## config.mk

```make
export PLATFORM = ihp-sg13g2
export DESIGN_NAME = uart_tx_serializer
export DESIGN_NICKNAME = d
export VERILOG_FILES = /design/src/rtl/uart_tx_serializer.sv
export SDC_FILE = /design/constraint.sdc
export NUM_CORES = 1
export LEC_CHECK = 0
export BUFFER_PORTS_ARGS = -buffer_cell sg13g2_buf_2
export CORE_MARGIN = 24
export CORE_UTILIZATION = 35
export CTS_CLUSTER_SIZE = 4
export DETAILED_ROUTE_END_ITERATION = 10
export GPL_TIMING_DRIVEN = 0
export PLACE_DENSITY = 0.52
export SLEW_MARGIN = 10
export SYNTH_ARGS = -nofsm -noshare
export SYNTH_HDL_FRONTEND = slang
export SYNTH_SLANG_ARGS = --single-unit
```

## constraint.sdc

```tcl
create_clock -name SysClk -period 1.4 [get_ports SysClk]
set_input_delay 0.07 -clock SysClk [delete_from_list [all_inputs] [get_ports SysClk]]
set_output_delay 0.07 -clock SysClk [all_outputs]
set_load 0.02 [all_outputs]
```

## src/rtl/uart_tx_serializer.sv

```systemverilog
// UART transmitter: start bit, MSB-first data, optional even parity, stop bits.
// Internal baud divider, CTS-gated accept, and a timed break frame.
module uart_tx_serializer #(
    parameter int unsigned SYSCLK_RATE = 100000000,
    parameter int unsigned BAUD_RATE   = 9600,
    parameter int unsigned DATA_BITS   = 8,
    parameter int unsigned PARITY_BIT  = 1,
    parameter int unsigned STOP_BITS   = 2
) (
    input  logic                 SysClk,
    input  logic                 Rst,
    input  logic [DATA_BITS-1:0] Tx_Data,
    input  logic                 Transmit_Start,
    input  logic                 Break_Req,
    input  logic                 CTS,
    output logic                 Tx,
    output logic                 Tx_Busy,
    output logic                 Tx_Done
);

    localparam int unsigned BAUD_DIV = SYSCLK_RATE / BAUD_RATE;
    localparam int unsigned TX_BITS  = 1 + DATA_BITS + PARITY_BIT + STOP_BITS;
    localparam int unsigned MAX_DS   = (DATA_BITS > STOP_BITS) ? DATA_BITS : STOP_BITS;
    localparam int unsigned MAX_BITS = (MAX_DS > TX_BITS) ? MAX_DS : TX_BITS;
    localparam int unsigned BIT_W    = $clog2(MAX_BITS + 1);
    localparam int unsigned BAUD_W   = $clog2(BAUD_DIV);

    typedef enum logic [2:0] {
        IDLE   = 3'd0,
        START  = 3'd1,
        DATA   = 3'd2,
        PARITY = 3'd3,
        STOP   = 3'd4,
        BREAK  = 3'd5
    } state_t;

    state_t               state_q, state_d;
    logic [BAUD_W-1:0]    baud_q, baud_d;
    logic [BIT_W-1:0]     bit_q, bit_d;
    logic [DATA_BITS-1:0] shift_q, shift_d;
    logic                 parity_q, parity_d;
    logic                 armed_q, armed_d;
    logic                 tx_q, tx_d;
    logic                 busy_q, busy_d;
    logic                 done_q, done_d;
    logic                 baud_wrap;

    always_ff @(posedge SysClk or posedge Rst) begin
        if (Rst) begin
            state_q  <= IDLE;
            baud_q   <= '0;
            bit_q    <= '0;
            shift_q  <= '0;
            parity_q <= 1'b0;
            armed_q  <= 1'b1;
            tx_q     <= 1'b1;
            busy_q   <= 1'b0;
            done_q   <= 1'b0;
        end else begin
            state_q  <= state_d;
            baud_q   <= baud_d;
            bit_q    <= bit_d;
            shift_q  <= shift_d;
            parity_q <= parity_d;
            armed_q  <= armed_d;
            tx_q     <= tx_d;
            busy_q   <= busy_d;
            done_q   <= done_d;
        end
    end

    // Next state; Tx is derived from the next state so it changes on the same edge.
    always_comb begin
        state_d   = state_q;
        baud_d    = baud_q;
        bit_d     = bit_q;
        shift_d   = shift_q;
        parity_d  = parity_q;
        armed_d   = armed_q;
        busy_d    = busy_q;
        done_d    = 1'b0;
        tx_d      = 1'b1;
        baud_wrap = (baud_q == BAUD_W'(BAUD_DIV - 1));

        if (!Transmit_Start && !Break_Req) begin
            armed_d = 1'b1;
        end
        if (state_q != IDLE) begin
            baud_d = baud_wrap ? '0 : baud_q + BAUD_W'(1);
        end

        case (state_q)
            IDLE: begin
                if (armed_q && CTS && (Transmit_Start || Break_Req)) begin
                    shift_d  = Tx_Data;
                    parity_d = ^Tx_Data;
                    armed_d  = 1'b0;
                    baud_d   = '0;
                    bit_d    = '0;
                    busy_d   = 1'b1;
                    state_d  = Break_Req ? BREAK : START;
                end
            end
            START: begin
                if (baud_wrap) begin
                    bit_d   = '0;
                    state_d = DATA;
                end
            end
            DATA: begin
                if (baud_wrap) begin
                    shift_d = shift_q << 1;
                    if (bit_q == BIT_W'(DATA_BITS - 1)) begin
                        bit_d   = '0;
                        state_d = (PARITY_BIT != 0) ? PARITY : STOP;
                    end else begin
                        bit_d = bit_q + BIT_W'(1);
                    end
                end
            end
            PARITY: begin
                if (baud_wrap) begin
                    bit_d   = '0;
                    state_d = STOP;
                end
            end
            STOP: begin
                if (baud_wrap) begin
                    if (bit_q == BIT_W'(STOP_BITS - 1)) begin
                        bit_d   = '0;
                        busy_d  = 1'b0;
                        done_d  = 1'b1;
                        state_d = IDLE;
                    end else begin
                        bit_d = bit_q + BIT_W'(1);
                    end
                end
            end
            BREAK: begin
                if (baud_wrap) begin
                    if (bit_q == BIT_W'(TX_BITS - 1)) begin
                        bit_d   = '0;
                        busy_d  = 1'b0;
                        done_d  = 1'b1;
                        state_d = IDLE;
                    end else begin
                        bit_d = bit_q + BIT_W'(1);
                    end
                end
            end
            default: state_d = IDLE;
        endcase

        case (state_d)
            START, BREAK: tx_d = 1'b0;
            DATA:         tx_d = shift_d[DATA_BITS-1];
            PARITY:       tx_d = parity_d;
            default:      tx_d = 1'b1;
        endcase
    end

    assign Tx      = tx_q;
    assign Tx_Busy = busy_q;
    assign Tx_Done = done_q;

endmodule

```

* After elaboration in Yosys (flattened, before gate mapping)
Index checks and enable logic that the tools add are counted.
Word-level totals: bits in registers 34, bits of input ports 13, output and inout port bits 3, word-level logic and storage cells 93
Operators by class: add/sub/neg operators 2, eq/ne operators 20, multiplexer cells 44, reduce and logical (&&, ||, !) cells 17
Operators by type and width (count):
- two-way mux 14 bit | 4
- two-way mux 4 bit | 8
- two-way mux 3 bit | 10
- case mux 4 bit (5 select lines) | 1
- case mux 3 bit (6 select lines) | 1
- two-way mux 8 bit | 2
- case mux 8 bit (2 select lines) | 1
- adder 14 x 1 -> 14 bit (second input constant) | 1
- == test 14 bit (second input constant) | 1
- two-way mux 1 bit | 14
- == test 3 x 2 -> 1 bit (second input constant) | 4
- inequality test 2 bit (second input constant) | 6
- AND reduction 6 bit | 2
- == test 3 bit (second input constant) | 3
- parity 8 bit | 1
- == test 3 x 1 -> 1 bit (second input constant) | 2
- case mux 1 bit (3 select lines) | 2
- nonzero test 3 bit | 2
- nonzero test 5 bit | 1
- adder 4 x 1 -> 4 bit (second input constant) | 1
- == test 4 x 1 -> 1 bit (second input constant) | 1
- == test 4 x 3 -> 1 bit (second input constant) | 1
- == test 4 bit (second input constant) | 1
- OR reduction 2 bit | 2
- other kinds (8) | 11

* Longest topological paths before layout
Gate-level depths: netlist of the first run.
depth after elaboration 7, mapped depth 8, depth with buffers taken out 6

* Worst setup path before layout of the first run
No wires, ideal clock.
kind register -> register, from register baud_q[2], to register baud_q[13], library setup time 119 ps, arrival 1133 ps, data required time 1281 ps, path slack 147 ps, stages on the path, launching flop included 8, path buffers 1, period minus slack after synthesis 1253 ps, cells stage by stage dfrbpq_1 > and4_1 > and4_1 > buf_8 > and4_2 > nand3_1 > or3_1 > nand3_1
Between the ends: cells in the longest elaborated chain, start to end 5, elaborated cells on any way between the ends 6, classes of those cells add/sub: 1; eq/ne: 1; mux: 4
RTL lines:
- from (decl) | line 38 | logic [BAUD_W-1:0] baud_q, baud_d;
- from (signal assigned) | line 61 | baud_q <= baud_d;
- adder 14 x 1 -> 14 bit / == test 14 bit (equally long branches) | line 89, 83
- two-way mux 14 bit (*) | line 89 | baud_d = baud_wrap ? '0 : baud_q + BAUD_W'(1);
- two-way mux 14 bit (*) | line 88 | if (state_q != IDLE) begin
- two-way mux 14 bit | line 94 | if (armed_q && CTS && (Transmit_Start || Break_Req)) begin
- two-way mux 14 bit (*) | line 92 | case (state_q)
- via baud_d[13] | line 38
The timed path passes the listed nets; every way through them passes the cells marked *. A chain may end at the register's enable or synchronous reset.

* Worst setup path after layout of the first run
from register baud_q[0], to register baud_q[13]
The elaborated chain is that of the path after synthesis.

==> results of run 1 <==
flip-flops by register name, indices dropped and copies added (netlist names):
signal    flops
armed_q       1
parity_q      1
baud_q       14
Tx_Busy       1
bit_q         4
Tx            1
state_q       3
shift_q       8
Tx_Done       1
cells by family (layout without fill, tap and decap cells):
kind of cell | Yosys count | count (layout) | synth area share [%]
AND/OR/NAND/NOR | 86 | 86 | 23.0
AO/OA/AOI/OAI | 62 | 62 | 17.5
flip-flops | 34 | 34 | 48.6
buffers and inverters | 27 | 80 | 5.61
XOR/XNOR | 9 | 9 | 3.81
multiplexers | 3 | 3 | 1.59
cell type report:
cell class,count,area (sq um)
multi-input cells,160,1610
clock buffers,9,131
flip-flops and latches,34,1670
repair buffers,38,336
clock inverters,6,32.7
inverters,17,92.5
fillers,601,5350
plain buffers,10,114
layout by cell type (no fill, tap or decap), types with 8 or more instances in the layout:
cell type	synthesis	final
o21ai_1	34	34
dfrbpq_1	34	30
buf_2	6	25
inv_1	17	23
buf_1	3	19
nand2_1	17	15
nand3_1	15	15
nor2_1	13	13
a21oi_1	13	12
a22oi_1	10	10
buf_4	0	10
and2_1	8	8
xnor2_1	8	8
worst reg2reg max path: stages (launching register included):
cell      delay, ps
dfrbpq_2        210
and4_1          190
and4_1          190
buf_8            90
and4_2          210
nand3_1         120
or3_1           150
nand3_1          50
what timing repair did:
| action | CTS | global route |
|---|---|---|
| pin swaps | 3 | 9 |
| gates resized for setup | 5 | 18 |
| setup buffers | 3 | 7 |
| setup endpoints to repair | 21 | 26 |
routing by layer:
metal / routed length, um / GRT usage, % / vias up
Metal4: 122 / 0 / 0
Metal3: 2800 / 6.95 / 20
Metal1: - / - / 908
Metal2: 3170 / 9.88 / 709
Metal5: 0 / 0 / -
cells in the mapped netlist:
| master | instances | area [sq um] |
|---|---|---|
| nand3b_1 | 2 | 25.4 |
| dfrbpq_1 | 34 | 1670 |
| nor4_2 | 1 | 21.8 |
| or2_1 | 1 | 9.07 |
| nor2b_1 | 6 | 54.4 |
| inv_1 | 17 | 92.5 |
| o21ai_1 | 34 | 308 |
| buf_8 | 1 | 23.6 |
| xnor2_1 | 8 | 116 |
| nand2_1 | 17 | 123 |
| a21oi_1 | 13 | 118 |
| nand3_1 | 15 | 136 |
| and4_2 | 1 | 16.3 |
| nor4_1 | 1 | 10.9 |
| and4_1 | 2 | 29.0 |
| a21oi_2 | 1 | 14.5 |
| and3_1 | 1 | 12.7 |
| nor3_1 | 10 | 90.7 |
| nand4_1 | 6 | 65.3 |
| and2_1 | 8 | 72.6 |
| mux2_1 | 3 | 54.4 |
| a21o_1 | 4 | 50.8 |
| a22oi_1 | 10 | 108 |
| nor2_1 | 13 | 94.3 |
| buf_2 | 6 | 54.4 |
| buf_1 | 3 | 21.8 |
| xor2_1 | 1 | 14.5 |
| or3_1 | 2 | 25.4 |
power groups by stage:
stage | Combinational [mW] | Sequential [mW] | Clock, mW
2_1_floorplan | 0.0281 | 1.29 | 0
3_3_place_gp | 0.0499 | 1.30 | 0
3_5_place_dp | 0.0531 | 1.29 | 0
4_1_cts | 0.0541 | 1.28 | 0.506
5_1_grt | 0.0599 | 1.28 | 0.558
6_report | 0.0533 | 1.28 | 0.491
final timing paths:
path / start / to / slack [ps]
min in group asynchronous: Rst / baud_q[2] / 370
hold / removal: Tx_Data[0] / shift_q[0] / 30
hold reg to reg: baud_q[3] / baud_q[3] / 300
max in group asynchronous: Rst / Tx / 570
setup reg to reg: baud_q[0] / baud_q[13] / 80
setup / recovery: baud_q[0] / baud_q[13] / 80
through the flow:
| stage | setup slack (ps) | cells | cell area [sq um] | utilization [%] | hold WS (ps) |
|---|---|---|---|---|---|
| after CTS | 0.913 | 267 | 3860 | 41.4 | 20.6 |
| after global routing | 0.500 | 274 | 3990 | 42.7 | 14.7 |
| after floorplan | 147 | 221 | 3430 | - | 180 |
| after detailed placement | -144 | 249 | 3660 | 39.2 | 268 |
| final | 80.4 | 274 | 3990 | 42.7 | 33.5 |
| after global placement | -4.63 | 236 | 3570 | 38.2 | 261 |
==> impl_metrics.csv, run 1 <==
group,metric,value,unit
status,status,"finished clean",
detailed_routing,drcViolationCount,0,
clock_network,cts_buffers,9,
detailed_routing,wire_per_inst,22.3,um
clock_network,cts.sinks,34,
hold_path,whs_path_depth,3,
power_and_ir_drop,p_int,1.55,mW
synth,synth_area,3430,sq um
synth,ys_types,28,
worst_setup_path,end_kind,"register",
clock_network,htreeDepth,3,
detailed_routing,ant_nets,0,
power_and_ir_drop,p_leak,349,nW
clock_network,ctsRootBufferMaster,"buf_4",
power_and_ir_drop,pwr-share-comb,2.9,%
floorplanning,die_area,21600,sq um
grt,grt_pass1_vias,1713,
grt,grt_pass1_wl,9.98,mm
power_and_ir_drop,p_seq_share,70.2,%
place,port_buffers,15,
grt,antenna_found_initial,0,
worst_setup_path,cp.required,1510,ps
sta,drv_fanout,0,
sta,setup_tns,0,ps
power_and_ir_drop,switchingPower,273,uW
worst_setup_path,cp-start-kind,"register",
grt,grt_max_degree,9,
finish,drive_gt1_share,19.0,%
synth,synth_cells,221,
worst_setup_path,cp_data_arrival_time,1430,ps
sta,period_share,94.3,%
grt,overflow,0,
power_and_ir_drop,finalPower,1.83,mW
clock_network,cts.path.max_buffers,2,
synth,ys_warn_count,1,
floorplanning,rows,25,
power_and_ir_drop,switching_share,14.9,%
flow_run,cap_viol_max_count,0,
worst_setup_path,path_cells,"and4_1 > and4_1 > buf_8 > and4_2 > nand3_1 > or3_1 > nand3_1",
sta,worstMarginPinSlew,245,ps
worst_setup_path,crit_fanout,6,
synth,synth_nets,234,
worst_setup_path,crit_buf_inv,1,
sta,final_hold_viol_count,0,
worst_setup_path,max_stage_delay,210,ps
sta,fin_skew,5.51,ps
floorplanning,start_util,36.7,%
clock_network,clock_latency,220,ps
finish,diodes,0,
sta,setup_viol,0,
detailed_routing,dr.pass1.iters,4,
worst_setup_path,path_depth,7,
grt,track_usage,4.13,%
floorplanning,die_y,147,um
floorplanning,die-width,147,um
sta,rsz0062_at_grt,"no",
clock_network,cts_tree,"done",
place,place_congestion,0.484,
power_and_ir_drop,power.density,458,nW/um^2
power_and_ir_drop,vdd_drop_max,2.89,mV
place,hpwl,4.49,mm
detailed_routing,first_iter_violations,134,
worst_setup_path,ff2ff_path_depth,7,
sta,finalMaxSlewViolations,0,
clock_network,cts_hold_buf,0,
power_and_ir_drop,clkPwrFrac,26.9,%
synth,synth-seq-cells,34,
hold_path,hold_class,"input port to register",
sta,period_needed,1320,ps
detailed_routing,viasPerCell,5.97,
worst_setup_path,cp_top_family,"simple AND/OR/NAND/NOR gates",
finish,syn_to_final_growth,16.3,%
finish,layout.nets,283,
worst_setup_path,crit_path_top_delay_cell,"dfrbpq_2",
detailed_routing,vias,1637,
sta,max_clock_freq,758,MHz
worst_setup_path,critical_path_class,"register to register",
floorplanning,nWellTaps,0,
synth,yosysSeqAreaShare,48.6,%
synth,syn_area_per_cell,15.5,sq um
floorplanning,core-area,9340,sq um
detailed_routing,routed_wl,6.10,mm
clock_network,cts.clk_slew.worst_paths,40,ps
floorplanning,io_pins,16,
sta,slew_headroom,90.2,%
Note: power is estimated with default switching activity, not from simulation.
==> inputs of run 2 (changes only) <==
- clock period: 1.4 -> 1.5 ns (I/O delays scaled with it)
==> impl_metrics.csv, run 2 (synthesis results as in run 1) <==
group,metric,value,unit
power_and_ir_drop,switchingPower,257,uW
finish,drive_gt1_share,15.4,%
grt,grt_max_degree,9,
sta,rsz0062_at_grt,"no",
clock_network,cts.path.max_buffers,2,
clock_network,clock_latency,230,ps
floorplanning,die-width,147,um
detailed_routing,routed_wl,6.00,mm
clock_network,cts_tree,"done",
clock_network,ctsRootBufferMaster,"buf_4",
power_and_ir_drop,power.density,440,nW/um^2
floorplanning,die_area,21600,sq um
worst_setup_path,end_kind,"register",
detailed_routing,drcViolationCount,0,
grt,grt_pass1_vias,1705,
power_and_ir_drop,p_seq_share,70.1,%
finish,regMostFlops,"baud_q",
place,place_inst,249,
power_and_ir_drop,switching_share,15.1,%
floorplanning,start_util,36.7,%
grt,overflow,0,
place,hpwl,4.49,mm
detailed_routing,first_iter_violations,119,
detailed_routing,viasPerCell,6.03,
sta,period_share,92.0,%
power_and_ir_drop,pwr-share-comb,2.9,%
power_and_ir_drop,p_int,1.45,mW
floorplanning,core-area,9340,sq um
finish,syn_to_final_growth,12.9,%
detailed_routing,dr.pass1.iters,4,
power_and_ir_drop,vdd_drop_max,3.54,mV
finish,layout_common_cells,"34 x o21ai_1, 33 x dfrbpq_1, 23 x inv_1, 23 x buf_2",
sta,setup_viol,0,
place,port_buffers,15,
detailed_routing,ant_nets,0,
finish,layout_commonest_cell,"o21ai_1",
clock_network,cts.sinks,34,
finish,fin_util,41.5,%
worst_setup_path,path_cells,"and4_1 > and4_1 > buf_8 > and4_2 > nand3_1 > or3_1 > nand3_1",
finish,diodes,0,
floorplanning,io_pins,16,
sta,final_hold_viol_count,0,
sta,finalMaxSlewViolations,0,
detailed_routing,vias,1611,
sta,worstMarginPinSlew,345,ps
floorplanning,nWellTaps,0,
finish,largest_reg_flops,14,
clock_network,htreeDepth,3,
sta,max_clock_freq,725,MHz
worst_setup_path,crit_fanout,6,
detailed_routing,wire_per_inst,22.5,um
worst_setup_path,cp-start-kind,"register",
worst_setup_path,cp_data_arrival_time,1490,ps
worst_setup_path,cp.required,1610,ps
finish,fillCellCount,599,
finish,layout.nets,276,
worst_setup_path,critical_path_class,"register to register",
finish,multiInputGateArea,1590,sq um
place,place_congestion,0.484,
floorplanning,rows,25,
power_and_ir_drop,clkPwrFrac,27.0,%
sta,setup_tns,0,ps
hold_path,hold_class,"input port to register",
worst_setup_path,max_stage_delay,240,ps
sta,slew_headroom,86.2,%
grt,grt_pass1_wl,9.92,mm
clock_network,cts.clk_slew.worst_paths,40,ps
grt,antenna_found_initial,0,
clock_network,cts_buffers,9,
worst_setup_path,crit_path_top_delay_cell,"dfrbpq_1",
flow_run,cap_viol_max_count,0,
finish,regArea,1670,sq um
grt,track_usage,4.11,%
floorplanning,die_y,147,um
sta,drv_fanout,0,
finish,top_regs,"baud_q (14), shift_q (8), bit_q (4)",
status,status,"finished clean",
sta,period_needed,1380,ps
sta,fin_skew,6.17,ps
power_and_ir_drop,p_leak,355,nW
finish,fin_cells,267,
-- run 2: cell count changes in the layout (fill, tap and decap cells not counted), sizes merged --
cell / change
buf: -7
-- run 2: worst max-delay path: cells and delay by family (launching register included) --
kind                   cells  cell delay, ps
buffers and inverters      1              90
flip-flops                 1             240
AND/OR/NAND/NOR            6             940
-- run 2: power groups by stage --
stage          logic, mW  registers, mW  clock network (mW)
4_1_cts           0.0505           1.19               0.472
3_3_place_gp      0.0466           1.21                   0
3_5_place_dp      0.0495           1.21                   0
5_1_grt           0.0551           1.19               0.520
2_1_floorplan     0.0263           1.21                   0
6_report          0.0490           1.20               0.461
-- run 2: per-layer routing --
layer   track usage (%)  wire [um]  up-vias
Metal2             9.80       3170      702
Metal3             6.95       2780       14
Metal5                0          0        -
Metal4                0         50        0
Metal1                -          -      895
-- run 2: repair_timing --
item	4_1_cts	5_1_grt
setup buffers	1	2
hold buffers	0	0
gates resized for setup	1	7
setup endpoints to repair	12	15
cloned	0	0
pin swaps	2	1
-- run 2: final cells by class --
class                           count  share of cell area (%)
Sequential cell                    34                    43.0
Multi-Input combinational cell    160                    41.0
Timing Repair Buffer               31                    6.79
Clock buffer                        9                    3.37
Buffer                             10                    2.58
Inverter                           17                    2.39
Clock inverter                      6                   0.843
-- run 2: final timing paths --
check | to | cells past startpoint | from | slack, ps
max | baud_q[13] | 7 | baud_q[2] | 120
min | state_q[2] | 3 | Break_Req | 30
max reg2reg | baud_q[13] | 7 | baud_q[2] | 120
min reg2reg | shift_q[0] | 2 | shift_q[0] | 300
max in group asynchronous | Tx | 5 | Rst | 670
min in group asynchronous | baud_q[0] | 3 | Rst | 370
-- run 2: through the flow --
stage / cell area (sq um) / total power, mW / hold slack [ps] / worst slack (ps)
global placement: 3570 / 1.26 / 266 / 95.4
CTS: 3840 / 1.72 / 25.6 / 3.65
finish: 3870 / 1.71 / 34.2 / 120
global route: 3870 / 1.77 / 19.7 / 16.4
floorplan: 3430 / 1.23 / 185 / 247
detailed placement: 3660 / 1.26 / 273 / -43.8
